The PDK used here is ASAP7 with modified .lib files: the timing, capacitance and power values were changed, while the .lef, .gds and wire RC files are unchanged. All results below are for the modified .lib, and differ from what the original PDK gives.

===== src/rtl/pipeline_ctrl_if.sv =====
// pipeline_ctrl_if: hazard inputs from ID/EX/MEM and enable/bubble/counter outputs of the pipeline controller.
interface pipeline_ctrl_if #(parameter int CNT_W = 16);
  logic [4:0] i_id_rs1, i_id_rs2, i_ex_rd;
  logic i_id_use_rs1, i_id_use_rs2, i_ex_is_load, i_br_taken, i_mem_req, i_mem_ready;
  logic o_pc_en, o_en_s1, o_en_s2, o_en_s3, o_en_s4, o_bub_s1, o_bub_s2, o_mem_err;
  logic [1:0] o_state;
  logic [CNT_W-1:0] o_stall_cnt, o_flush_cnt;
  modport master (
    output i_id_rs1, i_id_rs2, i_ex_rd, i_id_use_rs1, i_id_use_rs2, i_ex_is_load,
    output i_br_taken, i_mem_req, i_mem_ready,
    input o_pc_en, o_en_s1, o_en_s2, o_en_s3, o_en_s4, o_bub_s1, o_bub_s2, o_mem_err,
    input o_state, o_stall_cnt, o_flush_cnt
  );
  modport slave (
    input i_id_rs1, i_id_rs2, i_ex_rd, i_id_use_rs1, i_id_use_rs2, i_ex_is_load,
    input i_br_taken, i_mem_req, i_mem_ready,
    output o_pc_en, o_en_s1, o_en_s2, o_en_s3, o_en_s4, o_bub_s1, o_bub_s2, o_mem_err,
    output o_state, o_stall_cnt, o_flush_cnt
  );
endinterface


===== src/rtl/pipeline_ctrl.sv =====
// pipeline_ctrl: 5-stage pipeline hazard controller (load-use stall, branch flush, memory wait) with saturating counters.
module pipeline_ctrl #(
  parameter int LOAD_LAT    = 1,
  parameter int MEM_TIMEOUT = 255,
  parameter int CNT_W       = 16
) (
  input logic clk,
  input logic rst,
  pipeline_ctrl_if.slave bus
);
  typedef enum logic [1:0] {RUN = 2'd0, LSTALL = 2'd1, MWAIT = 2'd2, FLUSH = 2'd3} state_t;
  state_t r_state, w_nxt;
  logic [2:0] r_lat, w_lat_n;
  logic [7:0] r_wait, w_wait_n;
  logic [CNT_W-1:0] r_stall, r_flush;
  logic w_hazard, w_memwait, w_run, w_pc_en, w_bub1, w_bub2, w_err, w_flush_inc;
  logic [3:0] w_en;
  assign w_memwait = bus.i_mem_req && !bus.i_mem_ready;
  assign w_hazard = bus.i_ex_is_load && bus.i_ex_rd != 5'd0 &&
                    ((bus.i_id_use_rs1 && bus.i_id_rs1 == bus.i_ex_rd) ||
                     (bus.i_id_use_rs2 && bus.i_id_rs2 == bus.i_ex_rd));
  // w_run: this cycle resolves hazards exactly as in RUN (also on MWAIT release, so a held branch is re-seen)
  always_comb begin
    w_pc_en = 1'b1;
    w_en = 4'hf;
    w_bub1 = 1'b0;
    w_bub2 = 1'b0;
    w_err = 1'b0;
    w_flush_inc = 1'b0;
    w_nxt = r_state;
    w_lat_n = r_lat;
    w_wait_n = r_wait;
    w_run = 1'b0;
    case (r_state)
      RUN: w_run = 1'b1;
      LSTALL: begin
        w_run = w_memwait || bus.i_br_taken;
        w_pc_en = w_run;
        w_en[0] = w_run;
        w_bub2 = !w_run;
        w_lat_n = r_lat + 3'd1;
        w_nxt = (r_lat == 3'(LOAD_LAT - 1)) ? RUN : LSTALL;
      end
      MWAIT: begin
        w_run = bus.i_mem_ready;
        w_err = !bus.i_mem_ready && r_wait == 8'(MEM_TIMEOUT);
        w_pc_en = bus.i_mem_ready || w_err;
        w_en = w_pc_en ? 4'hf : 4'h0;
        w_wait_n = r_wait + 8'd1;
        w_nxt = w_err ? RUN : MWAIT;
      end
      FLUSH: begin
        w_run = w_memwait;
        w_bub1 = 1'b1;
        w_nxt = RUN;
      end
      default: w_nxt = RUN;
    endcase
    if (w_run) begin
      w_pc_en = !(w_memwait || (!bus.i_br_taken && w_hazard));
      w_en = w_memwait ? 4'h0 : (!bus.i_br_taken && w_hazard) ? 4'he : 4'hf;
      w_bub1 = !w_memwait && bus.i_br_taken;
      w_bub2 = !w_memwait && (bus.i_br_taken || w_hazard);
      w_flush_inc = !w_memwait && bus.i_br_taken;
      w_wait_n = 8'd1;
      w_lat_n = 3'd1;
      w_nxt = w_memwait ? MWAIT : bus.i_br_taken ? FLUSH :
              (w_hazard && LOAD_LAT > 1) ? LSTALL : RUN;
    end
    if (rst) begin
      w_pc_en = 1'b0;
      w_en = 4'h0;
      w_bub1 = 1'b1;
      w_bub2 = 1'b1;
      w_err = 1'b0;
    end
  end
  always_ff @(posedge clk) begin
    if (rst) begin
      r_state <= RUN;
      r_lat <= '0;
      r_wait <= '0;
      r_stall <= '0;
      r_flush <= '0;
    end else begin
      r_state <= w_nxt;
      r_lat <= w_lat_n;
      r_wait <= w_wait_n;
      if (!w_pc_en && r_stall != '1) r_stall <= r_stall + 1'b1;
      if (w_flush_inc && r_flush != '1) r_flush <= r_flush + 1'b1;
    end
  end
  assign bus.o_pc_en = w_pc_en;
  assign {bus.o_en_s4, bus.o_en_s3, bus.o_en_s2, bus.o_en_s1} = w_en;
  assign bus.o_bub_s1 = w_bub1;
  assign bus.o_bub_s2 = w_bub2;
  assign bus.o_mem_err = w_err;
  assign bus.o_state = r_state;
  assign bus.o_stall_cnt = r_stall;
  assign bus.o_flush_cnt = r_flush;
endmodule


===== src/flat_wrapper.sv =====
// flat-port wrapper written by rule: the top's interface ports become plain ports
module pipeline_ctrl_flat 
#(
  parameter int LOAD_LAT    = 1,
  parameter int MEM_TIMEOUT = 255,
  parameter int CNT_W       = 16
)
  (clk, rst, bus_i_id_rs1, bus_i_id_rs2, bus_i_ex_rd, bus_i_id_use_rs1, bus_i_id_use_rs2, bus_i_ex_is_load, bus_i_br_taken, bus_i_mem_req, bus_i_mem_ready, bus_o_pc_en, bus_o_en_s1, bus_o_en_s2, bus_o_en_s3, bus_o_en_s4, bus_o_bub_s1, bus_o_bub_s2, bus_o_mem_err, bus_o_state, bus_o_stall_cnt, bus_o_flush_cnt);
  pipeline_ctrl_if #(.CNT_W(CNT_W)) bus_i ();
  input logic clk;
  input logic rst;
  input wire logic [$bits(bus_i.i_id_rs1)-1:0] bus_i_id_rs1;
  input wire logic [$bits(bus_i.i_id_rs2)-1:0] bus_i_id_rs2;
  input wire logic [$bits(bus_i.i_ex_rd)-1:0] bus_i_ex_rd;
  input wire logic [$bits(bus_i.i_id_use_rs1)-1:0] bus_i_id_use_rs1;
  input wire logic [$bits(bus_i.i_id_use_rs2)-1:0] bus_i_id_use_rs2;
  input wire logic [$bits(bus_i.i_ex_is_load)-1:0] bus_i_ex_is_load;
  input wire logic [$bits(bus_i.i_br_taken)-1:0] bus_i_br_taken;
  input wire logic [$bits(bus_i.i_mem_req)-1:0] bus_i_mem_req;
  input wire logic [$bits(bus_i.i_mem_ready)-1:0] bus_i_mem_ready;
  output wire logic [$bits(bus_i.o_pc_en)-1:0] bus_o_pc_en;
  output wire logic [$bits(bus_i.o_en_s1)-1:0] bus_o_en_s1;
  output wire logic [$bits(bus_i.o_en_s2)-1:0] bus_o_en_s2;
  output wire logic [$bits(bus_i.o_en_s3)-1:0] bus_o_en_s3;
  output wire logic [$bits(bus_i.o_en_s4)-1:0] bus_o_en_s4;
  output wire logic [$bits(bus_i.o_bub_s1)-1:0] bus_o_bub_s1;
  output wire logic [$bits(bus_i.o_bub_s2)-1:0] bus_o_bub_s2;
  output wire logic [$bits(bus_i.o_mem_err)-1:0] bus_o_mem_err;
  output wire logic [$bits(bus_i.o_state)-1:0] bus_o_state;
  output wire logic [$bits(bus_i.o_stall_cnt)-1:0] bus_o_stall_cnt;
  output wire logic [$bits(bus_i.o_flush_cnt)-1:0] bus_o_flush_cnt;
  assign bus_i.i_id_rs1 = bus_i_id_rs1;
  assign bus_i.i_id_rs2 = bus_i_id_rs2;
  assign bus_i.i_ex_rd = bus_i_ex_rd;
  assign bus_i.i_id_use_rs1 = bus_i_id_use_rs1;
  assign bus_i.i_id_use_rs2 = bus_i_id_use_rs2;
  assign bus_i.i_ex_is_load = bus_i_ex_is_load;
  assign bus_i.i_br_taken = bus_i_br_taken;
  assign bus_i.i_mem_req = bus_i_mem_req;
  assign bus_i.i_mem_ready = bus_i_mem_ready;
  assign bus_o_pc_en = bus_i.o_pc_en;
  assign bus_o_en_s1 = bus_i.o_en_s1;
  assign bus_o_en_s2 = bus_i.o_en_s2;
  assign bus_o_en_s3 = bus_i.o_en_s3;
  assign bus_o_en_s4 = bus_i.o_en_s4;
  assign bus_o_bub_s1 = bus_i.o_bub_s1;
  assign bus_o_bub_s2 = bus_i.o_bub_s2;
  assign bus_o_mem_err = bus_i.o_mem_err;
  assign bus_o_state = bus_i.o_state;
  assign bus_o_stall_cnt = bus_i.o_stall_cnt;
  assign bus_o_flush_cnt = bus_i.o_flush_cnt;
  pipeline_ctrl #(.LOAD_LAT(LOAD_LAT), .MEM_TIMEOUT(MEM_TIMEOUT), .CNT_W(CNT_W)) u_core (.clk(clk), .rst(rst), .bus(bus_i));
endmodule

===== config.mk =====
export PLATFORM = asap7
export DESIGN_NAME = pipeline_ctrl_flat
export DESIGN_NICKNAME = d
export VERILOG_FILES = /design/src/rtl/pipeline_ctrl_if.sv /design/src/rtl/pipeline_ctrl.sv /design/src/flat_wrapper.sv
export SDC_FILE = /design/constraint.sdc
export NUM_CORES = 1
export LEC_CHECK = 0
export BUFFER_PORTS_ARGS = -buffer_cell BUFx2_ASAP7_75t_R
export CORE_MARGIN = 2
export CORE_UTILIZATION = 40
export CORNER = WC
export CTS_BUF_LIST = BUFx8_ASAP7_75t_R BUFx16f_ASAP7_75t_R
export CTS_CLUSTER_SIZE = 10
export DETAILED_ROUTE_END_ITERATION = 10
export MAX_ROUTING_LAYER = M5
export PLACE_DENSITY_LB_ADDON = 0.3
export SLEW_MARGIN = 15
export SYNTH_ARGS = -nofsm -noshare
export SYNTH_HDL_FRONTEND = slang
export SYNTH_SLANG_ARGS = --single-unit
export WC_NLDM_LIB_FILES = /design/modified/asap7sc7p5t_AO_RVT_SS_nldm_211120.lib /design/modified/asap7sc7p5t_INVBUF_RVT_SS_nldm_220122.lib /design/modified/asap7sc7p5t_OA_RVT_SS_nldm_211120.lib /design/modified/asap7sc7p5t_SIMPLE_RVT_SS_nldm_211120.lib /design/modified/asap7sc7p5t_SEQ_RVT_SS_nldm_220123.lib

===== constraint.sdc =====
# times in ps, capacitances in fF
create_clock -name clk -period 935 [get_ports clk]
set_input_delay 187 -clock clk [delete_from_list [all_inputs] [get_ports clk]]
set_output_delay 187 -clock clk [all_outputs]
set_load 0.5 [all_outputs]

===== asap7_excerpts/config.mk =====
# From asap7/config.mk (excerpt)
# A value set with ?= is a default, which the design's own settings replace.
export DONT_USE_CELLS          = *x1p*_ASAP7* *xp*_ASAP7*
export DONT_USE_CELLS          += SDF* ICG*
export IO_PLACER_H             ?= M4
export IO_PLACER_V             ?= M5
export PLACE_DENSITY ?= 0.60
export MIN_ROUTING_LAYER       ?= M2
export MIN_CLK_ROUTING_LAYER   ?= M4
export MAX_ROUTING_LAYER       ?= M7

===== asap7_excerpts/tech.lef =====
# From asap7/lef/asap7_tech_1x_201209.lef (excerpt)
LAYER M1
  TYPE ROUTING ;
  DIRECTION VERTICAL ;
  PITCH 0.036 ;
  WIDTH 0.018 ;
END M1
LAYER M2
  TYPE ROUTING ;
  DIRECTION HORIZONTAL ;
  WIDTH 0.018 ;
  PITCH 0.045 0.036 ;
END M2
LAYER M3
  TYPE ROUTING ;
  DIRECTION VERTICAL ;
  PITCH 0.036 ;
  WIDTH 0.018 ;
END M3
LAYER M4
  TYPE ROUTING ;
  DIRECTION HORIZONTAL ;
  PITCH 0.048 ;
  WIDTH 0.024 ;
END M4
LAYER M5
  TYPE ROUTING ;
  DIRECTION VERTICAL ;
  PITCH 0.048 ;
  WIDTH 0.024 ;
END M5
LAYER M6
  TYPE ROUTING ;
  DIRECTION HORIZONTAL ;
  PITCH 0.064 ;
  WIDTH 0.032 ;
END M6
LAYER M7
  TYPE ROUTING ;
  DIRECTION VERTICAL ;
  PITCH 0.064 ;
  WIDTH 0.032 ;
  TYPE ROUTING ;
  DIRECTION VERTICAL ;
END M7
# From asap7/lef/asap7sc7p5t_28_R_1x_220121a.lef (excerpt)
SITE asap7sc7p5t
  CLASS CORE ;
  SIZE 0.054 BY 0.270 ;
END asap7sc7p5t

===== asap7_excerpts/setRC.tcl =====
# From asap7/setRC.tcl (excerpt)
# kohm/um and fF/um, for estimates until the routed wires are extracted.
set_layer_rc -layer M2 -resistance 4.62311E-02 -capacitance 1.84542E-01
set_layer_rc -layer M3 -resistance 3.63251E-02 -capacitance 1.53955E-01
set_layer_rc -layer M4 -resistance 2.03083E-02 -capacitance 1.89434E-01
set_layer_rc -layer M5 -resistance 1.93005E-02 -capacitance 1.71593E-01
set_layer_rc -layer M6 -resistance 1.18619E-02 -capacitance 1.76146E-01
set_layer_rc -layer M7 -resistance 1.25311E-02 -capacitance 1.47030E-01
set_wire_rc -signal -resistance 3.23151E-02 -capacitance 1.73323E-01
set_wire_rc -clock -resistance 5.13971E-02 -capacitance 1.44549E-01

===== asap7_excerpts/modified/cells.lib =====
/* modified .lib: these are not the original PDK's values */
/* An excerpt, not the whole library; the values are the modified ones that the flow read. It holds,
   for a selection of cell families, the type with the most total area after synthesis (run 1). It
   also covers part of the worst setup path after layout (run 1). Some of that path's arcs have
   their delay table, with only the index points near the path's slews and loads. Where several
   tables fit an arc's edges, the slowest sets its delay; tables that set no delay on this path are
   left out. The other tables are samples, cut to their first index points. Units and nominal
   conditions, the same in each file, are given once. Other cells, attributes and tables are
   omitted. */
/* /design/modified/asap7sc7p5t_AO_RVT_SS_nldm_211120.lib (modified) */
library (asap7sc7p5t_AO_RVT_SS_nldm_211120) {
  delay_model : table_lookup;
  capacitive_load_unit (1,ff);
  leakage_power_unit : "1pW";
  time_unit : "1ps";
  voltage_unit : "1V";
  nom_voltage : 0.63;
  lu_table_template (delay_template_7x7_x1) {
    variable_1 : input_net_transition;
    variable_2 : total_output_net_capacitance;
  }
  cell (AO21x2_ASAP7_75t_R) {
    area : 0.10206;
    pin (Y) {
      direction : output;
      function : "(A1 * A2) + (B)";
      max_capacitance : 92.16;
      timing () {
        related_pin : "A1";
        timing_sense : positive_unate;
        timing_type : combinational;
        cell_rise (delay_template_7x7_x1) {
          index_1 ("20, 40");
          index_2 ("11.52, 23.04");
          values ( \
            "73.263, 113.327", \
            "78.4988, 118.571" \
          );
        }
      }
    }
    pin (A1) {
      direction : input;
      capacitance : 0.674588;
      rise_capacitance : 0.674588;
      fall_capacitance : 0.665511;
    }
    pin (A2) {
      direction : input;
      capacitance : 0.693889;
      rise_capacitance : 0.693889;
      fall_capacitance : 0.693752;
    }
    pin (B) {
      direction : input;
      capacitance : 0.694677;
      rise_capacitance : 0.68976;
      fall_capacitance : 0.694677;
    }
  }
  cell (AO31x2_ASAP7_75t_R) {
    area : 0.23328;
    leakage_power () {
      value : 4551.84;
    }
    pin (Y) {
      direction : output;
      function : "(A1 * A2 * A3) + (B)";
      max_capacitance : 92.16;
    }
    pin (A1) {
      direction : input;
      capacitance : 1.34255;
      rise_capacitance : 1.33126;
      fall_capacitance : 1.34255;
    }
    pin (A2) {
      direction : input;
      capacitance : 1.2474;
      rise_capacitance : 1.2474;
      fall_capacitance : 1.24432;
    }
    pin (A3) {
      direction : input;
      capacitance : 1.23518;
      rise_capacitance : 1.23518;
      fall_capacitance : 1.22912;
    }
    pin (B) {
      direction : input;
      capacitance : 1.12558;
      rise_capacitance : 1.12558;
      fall_capacitance : 1.12503;
    }
  }
  cell (AO32x2_ASAP7_75t_R) {
    area : 0.13122;
    pin (Y) {
      direction : output;
      function : "(A1 * A2 * A3) + (B1 * B2)";
      max_capacitance : 92.16;
      timing () {
        related_pin : "A2";
        timing_sense : positive_unate;
        timing_type : combinational;
        when : "(A1 * A3 * B1 * !B2)";
        cell_rise (delay_template_7x7_x1) {
          index_1 ("10, 20, 40");
          index_2 ("1.44, 2.88, 5.76, 11.52");
          values ( \
            "44.5719, 51.8246, 63.8319, 85.1358", \
            "47.3568, 54.6056, 66.6149, 87.8946", \
            "52.883, 60.1021, 72.1063, 93.3987" \
          );
        }
      }
    }
    pin (A1) {
      direction : input;
      capacitance : 0.6199;
      rise_capacitance : 0.616257;
      fall_capacitance : 0.6199;
    }
    pin (A2) {
      direction : input;
      capacitance : 0.50213;
      rise_capacitance : 0.50213;
      fall_capacitance : 0.498011;
    }
    pin (A3) {
      direction : input;
      capacitance : 0.564014;
      rise_capacitance : 0.564014;
      fall_capacitance : 0.558725;
    }
    pin (B1) {
      direction : input;
      capacitance : 0.546232;
      rise_capacitance : 0.546092;
      fall_capacitance : 0.546232;
    }
    pin (B2) {
      direction : input;
      capacitance : 0.489036;
      rise_capacitance : 0.489036;
      fall_capacitance : 0.484295;
    }
  }
}
/* /design/modified/asap7sc7p5t_INVBUF_RVT_SS_nldm_220122.lib (modified) */
library (asap7sc7p5t_INVBUF_RVT_SS_nldm_211120) {
  lu_table_template (delay_template_7x7_x1) {
    variable_1 : input_net_transition;
    variable_2 : total_output_net_capacitance;
  }
  cell (BUFx2_ASAP7_75t_R) {
    area : 0.0729;
    leakage_power () {
      value : 3074.02;
    }
    pin (Y) {
      direction : output;
      function : "A";
      max_capacitance : 92.16;
      timing () {
        related_pin : "A";
        timing_sense : positive_unate;
        timing_type : combinational;
        cell_fall (delay_template_7x7_x1) {
          index_1 ("5, 10, 20, 40, 80");
          index_2 ("1.44, 2.88, 5.76");
          values ( \
            "19.66, 22.9595, 28.5682", \
            "20.833, 24.1218, 29.7385", \
            "23.4005, 26.701, 32.3101", \
            "28.3923, 31.6983, 37.2852", \
            "36.2711, 39.7962, 45.598" \
          );
        }
      }
    }
    pin (A) {
      direction : input;
      capacitance : 0.68884;
      rise_capacitance : 0.68884;
      fall_capacitance : 0.68867;
    }
  }
  cell (INVx1_ASAP7_75t_R) {
    area : 0.04374;
    leakage_power () {
      value : 912.234;
    }
    pin (Y) {
      direction : output;
      function : "!A";
      max_capacitance : 46.08;
      timing () {
        related_pin : "A";
        timing_sense : negative_unate;
        timing_type : combinational;
        cell_rise (delay_template_7x7_x1) {
          index_1 ("5, 10");
          index_2 ("0.72, 1.44");
          values ( \
            "12.0226, 17.6942", \
            "14.1637, 19.8744" \
          );
        }
      }
    }
    pin (A) {
      direction : input;
      capacitance : 0.769759;
      rise_capacitance : 0.769759;
      fall_capacitance : 0.768889;
    }
  }
}
/* /design/modified/asap7sc7p5t_OA_RVT_SS_nldm_211120.lib (modified) */
library (asap7sc7p5t_OA_RVT_SS_nldm_211120) {
  lu_table_template (delay_template_7x7_x1) {
    variable_1 : input_net_transition;
    variable_2 : total_output_net_capacitance;
  }
  cell (OA211x2_ASAP7_75t_R) {
    area : 0.11664;
    leakage_power () {
      value : 1818.22;
    }
    pin (Y) {
      direction : output;
      function : "(A1 * B * C) + (A2 * B * C)";
      max_capacitance : 92.16;
      timing () {
        related_pin : "A1";
        timing_sense : positive_unate;
        timing_type : combinational;
        cell_rise (delay_template_7x7_x1) {
          index_1 ("5, 10, 20");
          index_2 ("1.44, 2.88");
          values ( \
            "29.8888, 35.0431", \
            "30.9849, 36.1266", \
            "33.3243, 38.4811" \
          );
        }
      }
    }
    pin (A1) {
      direction : input;
      capacitance : 0.701403;
      rise_capacitance : 0.697584;
      fall_capacitance : 0.701403;
    }
    pin (A2) {
      direction : input;
      capacitance : 0.746175;
      rise_capacitance : 0.746175;
      fall_capacitance : 0.745477;
    }
    pin (B) {
      direction : input;
      capacitance : 0.56566;
      rise_capacitance : 0.56566;
      fall_capacitance : 0.557899;
    }
    pin (C) {
      direction : input;
      capacitance : 0.581492;
      rise_capacitance : 0.581492;
      fall_capacitance : 0.570817;
    }
  }
}
/* /design/modified/asap7sc7p5t_SIMPLE_RVT_SS_nldm_211120.lib (modified) */
library (asap7sc7p5t_SIMPLE_RVT_SS_nldm_211120) {
  lu_table_template (delay_template_7x7_x1) {
    variable_1 : input_net_transition;
    variable_2 : total_output_net_capacitance;
  }
  power_lut_template (power_template_7x7_x1) {
    variable_1 : input_transition_time;
    variable_2 : total_output_net_capacitance;
  }
  cell (AND3x1_ASAP7_75t_R) {
    area : 0.08748;
    leakage_power () {
      value : 2126;
    }
    pin (Y) {
      direction : output;
      function : "(A * B * C)";
      max_capacitance : 46.08;
      internal_power () {
        related_pin : "C";
        rise_power (power_template_7x7_x1) {
          index_1 ("5, 10");
          index_2 ("0.72, 1.44, 2.88");
          values ( \
            "0.141349, 0.146602, 0.152003", \
            "0.137976, 0.143112, 0.148507" \
          );
        }
      }
    }
    pin (A) {
      direction : input;
      capacitance : 0.570615;
      rise_capacitance : 0.568928;
      fall_capacitance : 0.570615;
    }
    pin (B) {
      direction : input;
      capacitance : 0.531578;
      rise_capacitance : 0.531578;
      fall_capacitance : 0.522063;
    }
    pin (C) {
      direction : input;
      capacitance : 0.530757;
      rise_capacitance : 0.530757;
      fall_capacitance : 0.519403;
    }
  }
  cell (AND4x1_ASAP7_75t_R) {
    area : 0.10206;
    pin (Y) {
      direction : output;
      function : "(A * B * C * D)";
      max_capacitance : 46.08;
      timing () {
        related_pin : "D";
        timing_sense : positive_unate;
        timing_type : combinational;
        cell_rise (delay_template_7x7_x1) {
          index_1 ("5, 10, 20, 40");
          index_2 ("0.72, 1.44");
          values ( \
            "54.6732, 62.8827", \
            "56.1024, 64.294", \
            "58.4994, 66.7126", \
            "62.7365, 70.9065" \
          );
        }
      }
    }
    pin (A) {
      direction : input;
      capacitance : 0.575183;
      rise_capacitance : 0.574499;
      fall_capacitance : 0.575183;
    }
    pin (B) {
      direction : input;
      capacitance : 0.531379;
      rise_capacitance : 0.531379;
      fall_capacitance : 0.522217;
    }
    pin (C) {
      direction : input;
      capacitance : 0.527601;
      rise_capacitance : 0.527601;
      fall_capacitance : 0.516847;
    }
    pin (D) {
      direction : input;
      capacitance : 0.54754;
      rise_capacitance : 0.54754;
      fall_capacitance : 0.535394;
    }
  }
  cell (NAND2x1_ASAP7_75t_R) {
    area : 0.08748;
    leakage_power () {
      value : 928.109;
    }
    pin (Y) {
      direction : output;
      function : "(!A) + (!B)";
      max_capacitance : 46.08;
      internal_power () {
        related_pin : "B";
        rise_power (power_template_7x7_x1) {
          index_1 ("5, 10");
          index_2 ("0.72, 1.44");
          values ( \
            "0.154834, 0.159677", \
            "0.148475, 0.154539" \
          );
        }
      }
    }
    pin (A) {
      direction : input;
      capacitance : 1.15612;
      rise_capacitance : 1.15612;
      fall_capacitance : 1.11552;
    }
    pin (B) {
      direction : input;
      capacitance : 1.15556;
      rise_capacitance : 1.15544;
      fall_capacitance : 1.15556;
    }
  }
  cell (NAND2x2_ASAP7_75t_R) {
    area : 0.1458;
    pin (Y) {
      direction : output;
      function : "(!A) + (!B)";
      max_capacitance : 92.16;
      timing () {
        related_pin : "B";
        timing_sense : negative_unate;
        timing_type : combinational;
        cell_fall (delay_template_7x7_x1) {
          index_1 ("160, 320");
          index_2 ("1.44, 2.88");
          values ( \
            "25.2082, 33.6876", \
            "30.8637, 42.3577" \
          );
        }
      }
    }
    pin (A) {
      direction : input;
      capacitance : 2.23902;
      rise_capacitance : 2.23902;
      fall_capacitance : 2.16291;
    }
    pin (B) {
      direction : input;
      capacitance : 2.38869;
      rise_capacitance : 2.38869;
      fall_capacitance : 2.3858;
    }
  }
  cell (NOR2x1_ASAP7_75t_R) {
    area : 0.08748;
    leakage_power () {
      value : 1217.28;
    }
    pin (Y) {
      direction : output;
      function : "(!A * !B)";
      max_capacitance : 46.08;
      timing () {
        related_pin : "A";
        timing_sense : negative_unate;
        timing_type : combinational;
        cell_rise (delay_template_7x7_x1) {
          index_1 ("5, 10, 20");
          index_2 ("0.72, 1.44, 2.88");
          values ( \
            "10.0402, 13.3883, 20.0113", \
            "11.2153, 14.5882, 21.2385", \
            "13.2496, 16.6477, 23.3384" \
          );
        }
      }
    }
    pin (A) {
      direction : input;
      capacitance : 1.25987;
      rise_capacitance : 1.22354;
      fall_capacitance : 1.25987;
    }
    pin (B) {
      direction : input;
      capacitance : 1.28058;
      rise_capacitance : 1.28058;
      fall_capacitance : 1.27827;
    }
  }
  cell (OR3x1_ASAP7_75t_R) {
    area : 0.08748;
    leakage_power () {
      value : 1562.26;
    }
    pin (Y) {
      direction : output;
      function : "(A) + (B) + (C)";
      max_capacitance : 46.08;
      timing () {
        related_pin : "A";
        timing_sense : positive_unate;
        timing_type : combinational;
        cell_rise (delay_template_7x7_x1) {
          index_1 ("5, 10");
          index_2 ("0.72, 1.44, 2.88");
          values ( \
            "14.0531, 17.6132, 24.4352", \
            "15.3271, 18.9047, 25.7589" \
          );
        }
      }
    }
    pin (A) {
      direction : input;
      capacitance : 0.549179;
      rise_capacitance : 0.549179;
      fall_capacitance : 0.548439;
    }
    pin (B) {
      direction : input;
      capacitance : 0.510903;
      rise_capacitance : 0.504309;
      fall_capacitance : 0.510903;
    }
    pin (C) {
      direction : input;
      capacitance : 0.511424;
      rise_capacitance : 0.50249;
      fall_capacitance : 0.511424;
    }
  }
  cell (XNOR2x1_ASAP7_75t_R) {
    area : 0.17496;
    leakage_power () {
      value : 5151.63;
    }
    pin (Y) {
      direction : output;
      function : "(A * B) + (!A * !B)";
      max_capacitance : 46.08;
    }
    pin (A) {
      direction : input;
      capacitance : 1.60206;
      rise_capacitance : 1.58832;
      fall_capacitance : 1.60206;
    }
    pin (B) {
      direction : input;
      capacitance : 1.61221;
      rise_capacitance : 1.60558;
      fall_capacitance : 1.61221;
    }
  }
  cell (XNOR2x2_ASAP7_75t_R) {
    area : 0.16038;
    pin (Y) {
      direction : output;
      function : "(A * B) + (!A * !B)";
      max_capacitance : 92.16;
      timing () {
        related_pin : "A";
        timing_sense : negative_unate;
        timing_type : combinational;
        when : "!B";
        cell_rise (delay_template_7x7_x1) {
          index_1 ("10, 20");
          index_2 ("1.44, 2.88, 5.76");
          values ( \
            "56.0779, 62.6274, 74.6629", \
            "59.2046, 65.7656, 77.8177" \
          );
        }
      }
    }
    pin (A) {
      direction : input;
      capacitance : 1.03752;
      rise_capacitance : 1.03658;
      fall_capacitance : 1.03752;
    }
    pin (B) {
      direction : input;
      capacitance : 0.98761;
      rise_capacitance : 0.98761;
      fall_capacitance : 0.889695;
    }
  }
}
/* /design/modified/asap7sc7p5t_SEQ_RVT_SS_nldm_220123.lib (modified) */
library (asap7sc7p5t_SEQ_RVT_SS_nldm_220123) {
  lu_table_template (delay_template_7x7) {
    variable_1 : input_net_transition;
    variable_2 : total_output_net_capacitance;
  }
  power_lut_template (passive_power_template_7x1) {
    variable_1 : input_transition_time;
  }
  cell (DFFHQNx1_ASAP7_75t_R) {
    area : 0.2916;
    leakage_power () {
      value : 5163.11;
    }
    pin (QN) {
      direction : output;
      function : "IQN";
      max_capacitance : 46.08;
      timing () {
        related_pin : "CLK";
        timing_sense : non_unate;
        timing_type : rising_edge;
        cell_rise (delay_template_7x7) {
          index_1 ("5, 10");
          index_2 ("0.72, 1.44, 2.88");
          values ( \
            "46.8476, 52.0436, 60.5518", \
            "48.0763, 53.2688, 61.7811" \
          );
        }
      }
    }
    pin (CLK) {
      direction : input;
      capacitance : 0.522566;
      rise_capacitance : 0.522483;
      fall_capacitance : 0.522566;
      internal_power () {
        when : "(!D * !QN)";
        fall_power (passive_power_template_7x1) {
          index_1 ("5, 10");
          values ( \
            "0.731109, 0.727702" \
          );
        }
      }
    }
    pin (D) {
      direction : input;
      capacitance : 0.613929;
      rise_capacitance : 0.613929;
      fall_capacitance : 0.606829;
    }
    ff (IQN,IQNN) {
      clocked_on : "CLK";
      next_state : "!D";
    }
  }
}

Results with the modified .lib:
**Word level (Yosys, flattened, before mapping)**

Cells that the tools add are included.

- Output and inout port bits: 42
- Logic and storage cells: 78
- Register bits after elaboration: 45
- Bits of input ports: 23

- $add $sub $neg: 4
- Eq/ne operators: 8
- Mux-type cells: 30
- Reductions and logical operators: 29

Operators by type and width:

| kind | number |
|---|---|
| adder 16 x 1 -> 16 bit (second input constant) | 2 |
| != test 16 bit (second input constant) | 2 |
| 2-to-1 mux 1 bit | 17 |
| 2-to-1 mux 4 bit | 4 |
| logical AND 1 bit | 11 |
| == test 5 bit | 2 |
| adder 8 x 1 -> 8 bit (second input constant) | 1 |
| == test 8 bit (second input constant) | 1 |
| 2-to-1 mux 2 bit | 4 |
| zero test 1 bit | 6 |
| one-hot mux 2 bit (3 select lines) | 1 |
| logical OR 1 bit | 5 |
| nonzero test 5 bit | 1 |
| == test 2 bit (second input constant) | 2 |
| one-hot mux 1 bit (2 select lines) | 2 |
| one-hot mux 1 bit (4 select lines) | 1 |
| nonzero test 2 bit | 2 |
| nonzero test 4 bit | 1 |
| adder 3 x 1 -> 3 bit (second input constant) | 1 |
| zero test 3 bit | 1 |
| 2-to-1 mux 3 bit | 1 |
| == test 2 x 1 -> 1 bit (second input constant) | 1 |
| zero test 2 bit | 1 |
| OR reduction 2 bit | 1 |

**Longest topological paths before layout**

Gate-level depths: netlist (run 1).

- Word-level depth: 11
- Mapped depth: 9
- Depth with buffers taken out: 6

**Least setup slack after synthesis (run 1)**

OpenSTA, ideal clock, no wires.

- Kind: input -> output
- Start: input port bus_i_id_rs2[4]
- End: output port bus_o_pc_en
- Path buffers: 3
- Data required time: 748.0 ps
- Data arrival time: 474.1 ps
- Slack: 273.9 ps
- Stages: 8
- Cell sequence: XNOR2x2 -> AND4x1 -> AO32x2 -> AO21x2 -> BUFx6f -> BUFx12f -> NAND2x2 -> BUFx2

- Word-level cells in the longest chain between the ends: 9

Ends and longest elaborated chain:

| item | line | source |
|---|---|---|
| from (decl) | flat_wrapper.sv:13 | `input wire logic [$bits(bus_i.i_id_rs2)-1:0] bus_i_id_rs2;` |
| == test 5 bit | pipeline_ctrl.sv:21 | `(bus.i_id_use_rs2 && bus.i_id_rs2 == bus.i_ex_rd));` |
| logical AND 1 bit | pipeline_ctrl.sv:21 |  |
| logical OR 1 bit | pipeline_ctrl.sv:20 | `((bus.i_id_use_rs1 && bus.i_id_rs1 == bus.i_ex_rd) \|\|` |
| logical AND 1 bit | pipeline_ctrl.sv:19 | `assign w_hazard = bus.i_ex_is_load && bus.i_ex_rd != 5'd0 &&` |
| logical AND 1 bit | pipeline_ctrl.sv:60 | `w_pc_en = !(w_memwait \|\| (!bus.i_br_taken && w_hazard));` |
| logical OR 1 bit | pipeline_ctrl.sv:60 |  |
| zero test 1 bit | pipeline_ctrl.sv:60 |  |
| 2-to-1 mux 1 bit | pipeline_ctrl.sv:59 | `if (w_run) begin` |
| 2-to-1 mux 1 bit | pipeline_ctrl.sv:70 | `if (rst) begin` |
| to (decl) | flat_wrapper.sv:21 | `output wire logic [$bits(bus_i.o_pc_en)-1:0] bus_o_pc_en;` |

Every way passes these cells.

**Worst setup path in the final report (run 1)**

- Start: input port bus_i_ex_rd[4]
- End: output port bus_o_en_s1

- Word-level cells in the longest chain between the ends: 9
- Elaborated cells between the ends (all ways): 13

Ends and longest elaborated chain:

| item | line | source |
|---|---|---|
| from (decl) | flat_wrapper.sv:14 | `input wire logic [$bits(bus_i.i_ex_rd)-1:0] bus_i_ex_rd;` |
| == test 5 bit, on equally long branches | pipeline_ctrl.sv:20, pipeline_ctrl.sv:21 |  |
| logical AND 1 bit, on equally long branches | pipeline_ctrl.sv:20, pipeline_ctrl.sv:21 |  |
| logical OR 1 bit | pipeline_ctrl.sv:20 |  |
| logical AND 1 bit * | pipeline_ctrl.sv:19 |  |
| logical AND 1 bit * | pipeline_ctrl.sv:61 | `w_en = w_memwait ? 4'h0 : (!bus.i_br_taken && w_hazard) ? 4'he : 4'hf;` |
| 2-to-1 mux 1 bit * | pipeline_ctrl.sv:61 |  |
| 2-to-1 mux 4 bit * | pipeline_ctrl.sv:61 |  |
| 2-to-1 mux 4 bit * | pipeline_ctrl.sv:59 |  |
| 2-to-1 mux 4 bit * | pipeline_ctrl.sv:70 |  |
| to (decl) | flat_wrapper.sv:22 | `output wire logic [$bits(bus_i.o_en_s1)-1:0] bus_o_en_s1;` |

Every way passes the cells marked *; elsewhere a longest branch is shown, timed or not.

**The excerpt's cells in the synthesized netlist (run 1)**

Cells by type:

| cell | number | area (sq um) |
|---|---|---|
| DFFHQNx1 | 45 | 13.122 |
| AND3x1 | 23 | 2.012 |
| NAND2x1 | 22 | 1.925 |
| OR3x1 | 22 | 1.925 |
| INVx1 | 42 | 1.837 |
| AO31x2 | 7 | 1.633 |
| OA211x2 | 12 | 1.400 |
| XNOR2x1 | 8 | 1.400 |
| XNOR2x2 | 7 | 1.123 |
| NOR2x1 | 11 | 0.962 |
| BUFx2 | 9 | 0.656 |
| AND4x1 | 3 | 0.306 |
| NAND2x2 | 1 | 0.146 |
| AO32x2 | 1 | 0.131 |
| AO21x2 | 1 | 0.102 |
| types not in the excerpt (25) | 92 | 10.483 |
| all cells | 306 | 39.162 |

**Slew, load and delay along the final worst setup path (run 1)**

Extracted parasitics: loads include the wires, and delays are computed at the effective capacitance, not at the whole load.

- Kind: input -> output
- Input arrival: 187.0 ps

Arc by arc:

| cell | timing arc | edges | input wire delay (ps) | input transition (ps) | fanout | output load (fF) | cell delay (ps) | arrival at the output (ps) |
|---|---|---|---|---|---|---|---|---|
| BUFx2 | A -> Y | fall -> fall | 0.1 | 0.3 | 3 | 2.83 | 21.7 | 208.8 |
| XNOR2x2 | A -> Y | fall -> rise | 0.1 | 15.6 | 1 | 0.77 | 54.8 | 263.6 |
| AND4x1 | D -> Y | rise -> rise | 0.1 | 18.5 | 1 | 0.57 | 56.4 | 320.1 |
| AO32x2 | A2 -> Y | rise -> rise | 0.0 | 25.9 | 3 | 2.92 | 56.2 | 376.4 |
| AO21x2 | A1 -> Y | rise -> rise | 0.5 | 37.1 | 18 | 21.29 | 107.7 | 484.5 |
| NAND2x2 | B -> Y | rise -> fall | 8.4 | 183.7 | 3 | 2.25 | 31.0 | 523.9 |
| BUFx2 | A -> Y | fall -> fall | 0.1 | 41.2 | 1 | 0.76 | 27.0 | 551.1 |

- Data arrival time: 551.2 ps
- Data required time: 748.0 ps
- Slack: 196.8 ps

Results with the modified .lib:
==> flow_metrics.env, run 1 <==
export IMPL_status="complete, no violations"
export IMPL_vdd_ir_drop_max_mv=1.34
export IMPL_yosysSeqAreaShare_pct=33.5
export IMPL_endpoint_kind="output port"
export IMPL_rsz0062_at_grt="no"
export IMPL_async_flop_share_pct=0
export IMPL_start_util_pct=41.0
export IMPL_cts_inserted_buffers=5
export IMPL_fin_skew_ps=3.12
export IMPL_tritoncts="done"
export IMPL_cts_max_path_buffers=2
export IMPL_vias=2872
export IMPL_syn2layout_area_growth_pct=16.9
export IMPL_wl_per_cell_um=1.84
export IMPL_ctsHoldBuffers=0
export IMPL_grt_max_degree=29
export IMPL_tns_ps=0
export IMPL_synth_distinct_cells=40
export IMPL_dieHeight_um=13.9
export IMPL_synthCells=306
export IMPL_synth_nets=329
export IMPL_synth_ff_type="DFFHQNx1"
export IMPL_grt_pass1_vias=2696
export IMPL_ant_nets=0
export IMPL_cts_clk_slew_worst_paths_ps=20
export IMPL_p_leak_uw=0.803
export IMPL_io_buffer_count=64
export IMPL_final_util_pct=47.9
export IMPL_fin_nets=387
export IMPL_drt_initial_drc_count=65
export IMPL_drc=0
export IMPL_syn_area_um2=39.2
export IMPL_max_freq_mhz=1350
export IMPL_die_area_um2=193
export IMPL_drive_above_1_share_pct=38.1
export IMPL_postSynthRegisterBits=45
export IMPL_whs_ps=66.7
export IMPL_layout_min_cycle_time_ps=738
export IMPL_slew_viol_final=0
export IMPL_clk_latency_ps=50
export IMPL_p_per_area_nw_per_um2=2750
export IMPL_antenna_cells=0
export IMPL_worstPathArrival_ps=551
export IMPL_grt_use_total_pct=6.52
export IMPL_maxCapViolCount=0
export IMPL_worstPathRequired_ps=748
export IMPL_hold_path_class="register to register"
export IMPL_gp_congestion=0.595
export IMPL_syn_avg_cell_area_um2=0.128
export IMPL_maxSlewHeadroom_pct=40.5
export IMPL_yosysWarnings=1
export IMPL_core_um2=95.5
export IMPL_cts_sinks=45
export IMPL_criticalPathCategory="primary input to output port"
export IMPL_die_width_um=13.9
export IMPL_first_pass_iters=4
export IMPL_ioPinCount=65
export IMPL_dp_hpwl_um=642
export IMPL_regToRegSetupSlack_ps=453
export IMPL_cts_repair_resized=0
export IMPL_setup_viol=0
export IMPL_grt_pass1_wl_um=1290
export IMPL_viasPerCell=6.57
export IMPL_cp_max_fo=18
export IMPL_cts_max_level=2
export IMPL_postCtsSetupBuffers=0
export IMPL_fillers=537
export IMPL_fp_row_count=36
export IMPL_drt_wl_total_um=806
export IMPL_fin_crit_sh_pct=78.9
export IMPL_clockRootBuffer="BUFx8"
export IMPL_tightest_slew_ps=190
export IMPL_startpoint_type="primary input"
export IMPL_hold_viol_final=0
export IMPL_gr_total_overflow=0
## path summary, 6_finish.rpt
path | start | cells after the start | to
max | bus_i_ex_rd[4] | 7 | bus_o_en_s1
min reg2reg | u_core.bus.o_flush_cnt[15] | 1 | u_core.bus.o_flush_cnt[15]
min | u_core.bus.o_flush_cnt[15] | 1 | u_core.bus.o_flush_cnt[15]
max reg2reg | u_core.bus.o_state[0] | 6 | u_core.bus.o_stall_cnt[10]
## routing by layer
| layer | GRT usage [%] | vias to the layer above | wire length (µm) |
|---|---|---|---|
| M6 | - | 0 | 0 |
| M1 | - | 1167 | - |
| M4 | 2.90 | 36 | 95 |
| M2 | 10.5 | 1506 | 314 |
| M5 | 1.64 | 0 | 31 |
| M7 | - | - | 0 |
| M3 | 9.48 | 163 | 365 |
## power breakdown
group | switching (µW) | total, µW | internal [µW]
combinational | 8.27 | 16.1 | 7.23
clock | 17.1 | 33.7 | 16.5
sequential | 1.43 | 76.3 | 74.7
## cell type report
class | instances | area [µm²] | share of cell area (%)
timing repair buffer | 65 | 4.74 | 10.4
sequential | 45 | 13.1 | 28.7
tap | 72 | 2.10 | 4.59
clock inverter | 2 | 0.117 | 0.255
inverter | 44 | 1.98 | 4.33
clock buffer | 6 | 1.05 | 2.29
multi-input combinational | 203 | 22.7 | 49.5
## cell families (layout without fill, tap and decap cells)
logic type | after synthesis | in the layout | share of synthesized area, %
xor gates and xnor gates | 15 | 15 | 6.44
buffers and inverters | 58 | 117 | 8.60
and+or+nand+nor | 131 | 131 | 32.1
AOI/OAI and AO/OA | 57 | 57 | 19.3
DFF | 45 | 45 | 33.5
## metrics by stage
stage	area (µm²)	instances	worst slack [ps]	power [µW]
floorplan	39.2	306	274	91.2
global placement	44.6	429	203	94.6
detailed placement	44.6	429	199	94.7
CTS	45.8	437	199	127
global route	45.8	437	181	129
finish	45.8	437	197	126
## cells in the final DEF (no fill, tap or decap), drive strengths merged
cell type  count
BUF           71
INV           46
DFFHQN        45
AND3          24
NAND2         23
OR3           22
XNOR2         15
OR4           14
OR2           13
OA211         12
NOR2          11
AO21          11
AND2           7
AOI21          7
AO31           7
OR5            7
OA21           6
OAI21          5
AND4           5
NOR3           4
OA31           3
AOI211         2
AO32           2
OA22           1
AO221          1
AND5           1
## critical path: stages
cell     delay [ps]
BUFx2            22
XNOR2x2          55
AND4x1           56
AO32x2           56
AO21x2          108
NAND2x2          31
BUFx2            27
## Yosys cell counts, types with 2 or more instances
cell | n | area [µm²]
AND3x1 | 23 | 2.01
BUFx6f | 2 | 0.292
INVx1 | 42 | 1.84
AO21x1 | 10 | 0.875
OA211x2 | 12 | 1.40
NOR3x1 | 4 | 0.642
AOI211x1 | 2 | 0.350
NAND2x1 | 22 | 1.92
DFFHQNx1 | 45 | 13.1
AND4x1 | 3 | 0.306
OR2x2 | 12 | 1.05
OR4x1 | 14 | 1.43
NOR2x1 | 11 | 0.962
AOI21x1 | 7 | 0.816
XNOR2x2 | 7 | 1.12
BUFx2 | 9 | 0.656
OA31x2 | 3 | 0.656
OR3x1 | 22 | 1.92
OA21x2 | 6 | 0.612
AO31x2 | 7 | 1.63
AND4x2 | 2 | 0.233
OAI21x1 | 5 | 0.583
XNOR2x1 | 8 | 1.40
OR5x1 | 6 | 0.700
AND2x2 | 7 | 0.612
## registers in the layout, indices dropped and copies added (netlist names)
name,count
u_core.bus.o_state,2
u_core.bus.o_stall_cnt,16
u_core.r_wait,8
u_core.bus.o_flush_cnt,16
u_core.r_lat,3
No activity file was read; power rests on OpenSTA's default activity.
==> inputs of run 2 (changes only) <==
Settings changed: ABC_AREA from default to 1.
Clock period 935 ps to 680 ps, I/O delays scaled along.
Results with the modified .lib:
==> run 2 against run 1 <==
Worst hold slack worse by 4.3 ps. Critical path depth up 4. Combinational power up 140%. Clock-buffer cell count decreased by 1. Die area rose by 11%. Register-to-register slack got worse by 270 ps. Critical path type unchanged. Clock power up 30%. Largest power group unchanged. Utilization down 0.56 points. Largest cell class unchanged.
==> flow_metrics.env, run 2 <==
export IMPL_yosys_area_top_type_share_pct=29.0
export IMPL_ant_nets=0
export IMPL_fp_row_count=38
export IMPL_fin_skew_ps=3.71
export IMPL_grt_pass1_wl_um=1420
export IMPL_startpoint_type="primary input"
export IMPL_worstPathArrival_ps=446
export IMPL_cts_repair_resized=0
export IMPL_syn2layout_area_growth_pct=13.6
export IMPL_layout_commonest_cell="BUFx2"
export IMPL_maxSlewHeadroom_pct=28.6
export IMPL_synth_distinct_cells=33
export IMPL_yosysMostFrequentCell="NOR2x1"
export IMPL_async_flop_share_pct=0
export IMPL_cp_max_fo=10
export IMPL_grt_use_total_pct=6.54
export IMPL_viasPerCell=6.05
export IMPL_rsz0062_at_grt="no"
export IMPL_setup_slack_ps=98.1
export IMPL_worstPathRequired_ps=544
export IMPL_die_area_um2=214
export IMPL_fillers=577
export IMPL_maxCapViolCount=0
export IMPL_endpoint_kind="output port"
export IMPL_final_cell_mix="66 x BUFx2, 64 x NOR2x1, 54 x INVx1, 45 x DFFHQNx1, 28 x NAND2x1"
export IMPL_slew_viol_final=0
export IMPL_criticalPathCategory="primary input to output port"
export IMPL_setup_viol=0
export IMPL_antenna_cells=0
export IMPL_place_area_um2=50.4
export IMPL_cts_sinks=45
export IMPL_fin_nets=464
export IMPL_start_util_pct=41.7
export IMPL_postCtsSetupBuffers=0
export IMPL_wl_per_cell_um=1.67
export IMPL_max_freq_mhz=1720
export IMPL_tightest_slew_ps=229
export IMPL_cts_max_level=2
export IMPL_clk_latency_ps=51
export IMPL_layout_min_cycle_time_ps=582
export IMPL_synth_cells_most_frequent="64 x NOR2x1, 53 x INVx1, 45 x DFFHQNx1, 28 x NAND2x1, 27 x OAI21x1"
export IMPL_drive_above_1_share_pct=35.1
export IMPL_cts_clk_slew_worst_paths_ps=19
export IMPL_postSynthRegisterBits=45
export IMPL_fin_area_um2=51.4
export IMPL_syn_area_um2=45.3
export IMPL_synthCells=385
export IMPL_synth_ff_type="DFFHQNx1"
export IMPL_grt_max_degree=23
export IMPL_drt_initial_drc_count=29
export IMPL_tritoncts="done"
export IMPL_dieHeight_um=14.6
export IMPL_drc=0
export IMPL_gr_total_overflow=0
export IMPL_tns_ps=0
export IMPL_hold_path_class="register to register"
export IMPL_gp_congestion=0.588
export IMPL_vdd_ir_drop_max_mv=1.63
export IMPL_hold_viol_final=0
export IMPL_synth_nets=408
export IMPL_core_um2=109
export IMPL_io_buffer_count=64
export IMPL_grt_pass1_vias=3032
export IMPL_synth_largest_area_cell="DFFHQNx1"
export IMPL_cts_inserted_buffers=5
export IMPL_p_per_area_nw_per_um2=3690
export IMPL_yosysWarnings=1
export IMPL_drt_wl_total_um=865
export IMPL_syn_avg_cell_area_um2=0.118
export IMPL_vias=3132
export IMPL_ioPinCount=65
export IMPL_fin_crit_sh_pct=85.6
export IMPL_dp_hpwl_um=704
export IMPL_yosysSeqAreaShare_pct=29.0
export IMPL_status="complete, no violations"
export IMPL_dpl_worst_slack_ps=91.8
export IMPL_die_width_um=14.6
export IMPL_cts_max_path_buffers=2
export IMPL_synth_area_leaders="DFFHQNx1 29%, NOR2x1 12%, OAI21x1 7.0%"
export IMPL_p_leak_uw=0.811
export IMPL_ctsHoldBuffers=0
export IMPL_first_pass_iters=2
export IMPL_clockRootBuffer="BUFx8"
[run 2: changes by cell type after synthesis, sizes merged, moves of 6 or more]
cell / before / now
AO31: 7 / 0
OR5: 7 / 0
XOR2: 0 / 10
OAI21: 5 / 27
XNOR2: 15 / 0
NAND2: 23 / 29
NOR3: 4 / 10
NOR2: 11 / 80
OA211: 12 / 0
AND3: 24 / 11
INV: 44 / 62
OA21: 6 / 24
[run 2: worst max-delay path: stages]
cell and delay, ps:
BUFx2 22, INVx2 22, NAND2x1 22, INVx2 32, NOR2x1 19, OR2x2 35
NOR2x2 25, NOR2x2 30, INVx1 49, OAI21x1 26, BUFx2 25
[run 2: path summary, 6_finish.rpt]
kind	startpoint	to	slack, ps	depth (start not counted)
worst min-delay path	u_core.bus.o_flush_cnt[15]	u_core.bus.o_flush_cnt[15]	62	1
worst max register to register	u_core.bus.o_state[0]	u_core.bus.o_stall_cnt[11]	178	12
worst max-delay path	bus_i_mem_ready	bus_o_en_s2	98	11
worst min register to register	u_core.bus.o_flush_cnt[15]	u_core.bus.o_flush_cnt[15]	62	1
[run 2: area by class of cell]
cell class / instances / area (µm²) / area share (%)
clock buffers: 5 / 0.875 / 1.70
clock inverters: 3 / 0.175 / 0.340
inverters: 62 / 2.95 / 5.73
multi-input cells: 261 / 27.3 / 53.1
flip-flops and latches: 45 / 13.1 / 25.5
well taps: 76 / 2.22 / 4.31
repair buffers: 66 / 4.81 / 9.35
[run 2: cells by family (layout without fill, tap and decap cells)]
kind of cell | after synthesis | in the layout | share of synthesized area, %
and+or+nand+nor | 183 | 183 | 40.6
buffers and inverters | 79 | 136 | 10.8
AOI/OAI and AO/OA | 68 | 68 | 16.1
DFF | 45 | 45 | 29.0
xor gates and xnor gates | 10 | 10 | 3.54
[run 2: report_power, final]
| group | internal, µW | switching, µW |
|---|---|---|
| logic | 16.2 | 21.7 |
| clock network | 19.5 | 24.1 |
| registers | 105 | 2.74 |
[run 2: routing by layer]
metal  vias up  global-route usage, %  routed length [µm]  part of all wire (%)
M6           0                      -                   0                     0
M2        1639                   10.4                 334                    39
M4          30                   2.93                  97                    11
M7           -                      -                   0                     0
M3         139                   9.34                 391                    45
M1        1324                      -                   -                     -
M5           0                   2.04                  41                   4.7
[run 2: per-stage QoR]
stage | hold WS [ps] | cells | power (µW) | util (%)
2_1_floorplan | 60.4 | 385 | 144 | -
3_3_place_gp | 61.9 | 510 | 149 | 46.4
3_5_place_dp | 62.7 | 510 | 150 | 46.4
4_1_cts | 62.8 | 518 | 191 | 47.4
5_1_grt | 64.3 | 518 | 195 | 47.4
6_report | 62.4 | 518 | 190 | 47.4
==> inputs of run 3 (changes only) <==
Settings changed: CORE_UTILIZATION 40 to 55.
Results with the modified .lib:
==> run 3 against run 2 <==
Clock power increased by 6.9%. Combinational power about the same. Sequential share of layout area increased by 0.087 points. Highest routed layer unchanged. Die area decreased by 20%.
==> flow_metrics.env, run 3 (synthesis gave the netlist of run 2 again) <==
export IMPL_postCtsSetupBuffers=0
export IMPL_worstReg2RegEnd="u_core.bus.o_stall_cnt[6]"
export IMPL_viasPerCell=6.10
export IMPL_cts_inserted_buffers=5
export IMPL_setup_viol=0
export IMPL_layout_min_cycle_time_ps=596
export IMPL_worstPathArrival_ps=460
export IMPL_rsz0062_at_grt="no"
export IMPL_crit_family="simple AND/OR/NAND/NOR gates"
export IMPL_holdPathStages=1
export IMPL_p_leak_uw=0.816
export IMPL_max_freq_mhz=1680
export IMPL_fin_area_um2=51.3
export IMPL_cp_max_fo=7
export IMPL_startpoint_type="primary input"
export IMPL_top_usage_layer="M2"
export IMPL_crit_reg2reg_launch="u_core.bus.o_state[0]"
export IMPL_vdd_ir_drop_max_mv=1.43
export IMPL_rr_worst_depth=12
export IMPL_drive_above_1_share_pct=35.3
export IMPL_regToRegSetupSlack_ps=178
export IMPL_clk_latency_ps=50
export IMPL_ant_nets=0
export IMPL_ctsHoldBuffers=0
export IMPL_slowest_stage="OAI21x1"
export IMPL_start_util_pct=56.4
export IMPL_crit_chain="BUFx2, INVx2, NAND2x1, INVx2, NOR2x1, OR2x2, OR2x2, OR3x1, OAI21x1, BUFx2"
export IMPL_gr_total_overflow=0
export IMPL_m4_usage_pct=3.10
export IMPL_cts_max_path_buffers=2
export IMPL_die_width_um=13.1
export IMPL_grt_pass1_vias=2939
export IMPL_hold_path_class="register to register"
export IMPL_gp_congestion=0.579
export IMPL_grt_use_total_pct=7.80
export IMPL_setup_slack_ps=83.9
export IMPL_hold_start="u_core.bus.o_flush_cnt[15]"
export IMPL_slew_viol_final=0
export IMPL_final_cell_mix="66 x BUFx2, 64 x NOR2x1, 53 x INVx1, 45 x DFFHQNx1, 28 x NAND2x1"
export IMPL_ioPinCount=65
export IMPL_critPathBufInv=4
export IMPL_fp_row_count=33
export IMPL_fin_skew_ps=3.11
export IMPL_core_um2=80.4
export IMPL_status="complete, no violations"
export IMPL_dieHeight_um=13.1
export IMPL_drt_wl_total_um=825
export IMPL_dpl_worst_slack_ps=85.1
export IMPL_die_area_um2=171
export IMPL_io_buffer_count=64
export IMPL_grt_pass1_wl_um=1330
export IMPL_endpoint_kind="output port"
export IMPL_drc=0
export IMPL_cts_repair_resized=0
export IMPL_wl_per_cell_um=1.62
export IMPL_p_per_area_nw_per_um2=3770
export IMPL_cts_sinks=45
export IMPL_grt_max_degree=29
export IMPL_tritoncts="done"
export IMPL_fillers=442
export IMPL_multi_input_area_um2=27.3
export IMPL_antenna_cells=0
export IMPL_max_stage_delay_ps=61
export IMPL_tightest_slew_ps=257
export IMPL_worstPathRequired_ps=544
export IMPL_whs_ps=62.4
export IMPL_whs_endpoint="u_core.bus.o_flush_cnt[15]"
export IMPL_cts_max_level=2
export IMPL_layout_commonest_cell="BUFx2"
export IMPL_cts_clk_slew_worst_paths_ps=19
export IMPL_vias=3099
export IMPL_fin_nets=464
export IMPL_maxCapViolCount=0
export IMPL_maxSlewHeadroom_pct=19.6
export IMPL_seq_area_um2=13.1
export IMPL_dp_hpwl_um=663
export IMPL_place_area_um2=50.1
export IMPL_grtUsagem2_pct=12.6
export IMPL_clockRootBuffer="BUFx8"
export IMPL_grt_util_m3_pct=11.8
export IMPL_syn2layout_area_growth_pct=13.2
export IMPL_criticalPathCategory="primary input to output port"
export IMPL_tns_ps=0
export IMPL_first_pass_iters=2
export IMPL_drt_initial_drc_count=25
export IMPL_fin_crit_sh_pct=87.7
export IMPL_hold_viol_final=0
-- run 3: cell count changes in the layout (fill, tap and decap cells not counted), sizes merged --
cell,change
INV,-1
BUF,+1
-- run 3: power by group --
part           internal (µW)  switching [µW]
registers                105            2.78
logic                   16.3            21.6
clock network           22.7            23.9
-- run 3: metal layers --
metal	vias to the layer above	wire length [µm]	part of all wire, %
M1	1324	-	-
M2	1593	316	38
M3	151	386	47
M4	31	98	12
M5	0	23	2.8
M6	0	0	0
M7	-	0	0
-- run 3: worst max path at each step --
stage | start | end | slack (ps) | cells after the start
global placement | bus_i_mem_ready | bus_o_pc_en | 92 | 10
finish | bus_i_mem_ready | bus_o_pc_en | 84 | 10
detailed placement | bus_i_mem_ready | bus_o_pc_en | 85 | 10
CTS | bus_i_mem_ready | bus_o_pc_en | 85 | 10
floorplan | bus_i_mem_ready | bus_o_pc_en | 127 | 10
global route | bus_i_mem_ready | bus_o_pc_en | 74 | 10
-- run 3: through the flow --
| stage | power, µW | util (%) | std cells |
|---|---|---|---|
| after global placement | 149 | 62.3 | 500 |
| after global routing | 197 | 63.8 | 508 |
| after detailed placement | 150 | 62.3 | 500 |
| final | 193 | 63.8 | 508 |
| after CTS | 194 | 63.8 | 508 |
| after floorplan | 144 | - | 385 |
-- run 3: cell type report --
type	count	area share, %
Inverter	62	5.75
Timing Repair Buffer	66	9.39
Sequential cell	45	25.6
Clock inverter	2	0.228
Multi-Input combinational cell	261	53.2
Clock buffer	6	2.05
Tap cell	66	3.75
-- run 3: worst register-to-register path, stage delays in order, from the launching register on --
cell and delay (ps):
DFFHQNx1 74, INVx4 32, NOR2x2 20, INVx3 26, NOR2x1 18, OR2x2 34, OR2x2 30, OR3x1 44
OAI21x1 61, BUFx2 62, OR2x6 49, OAI21x1 23, NOR2x2 14
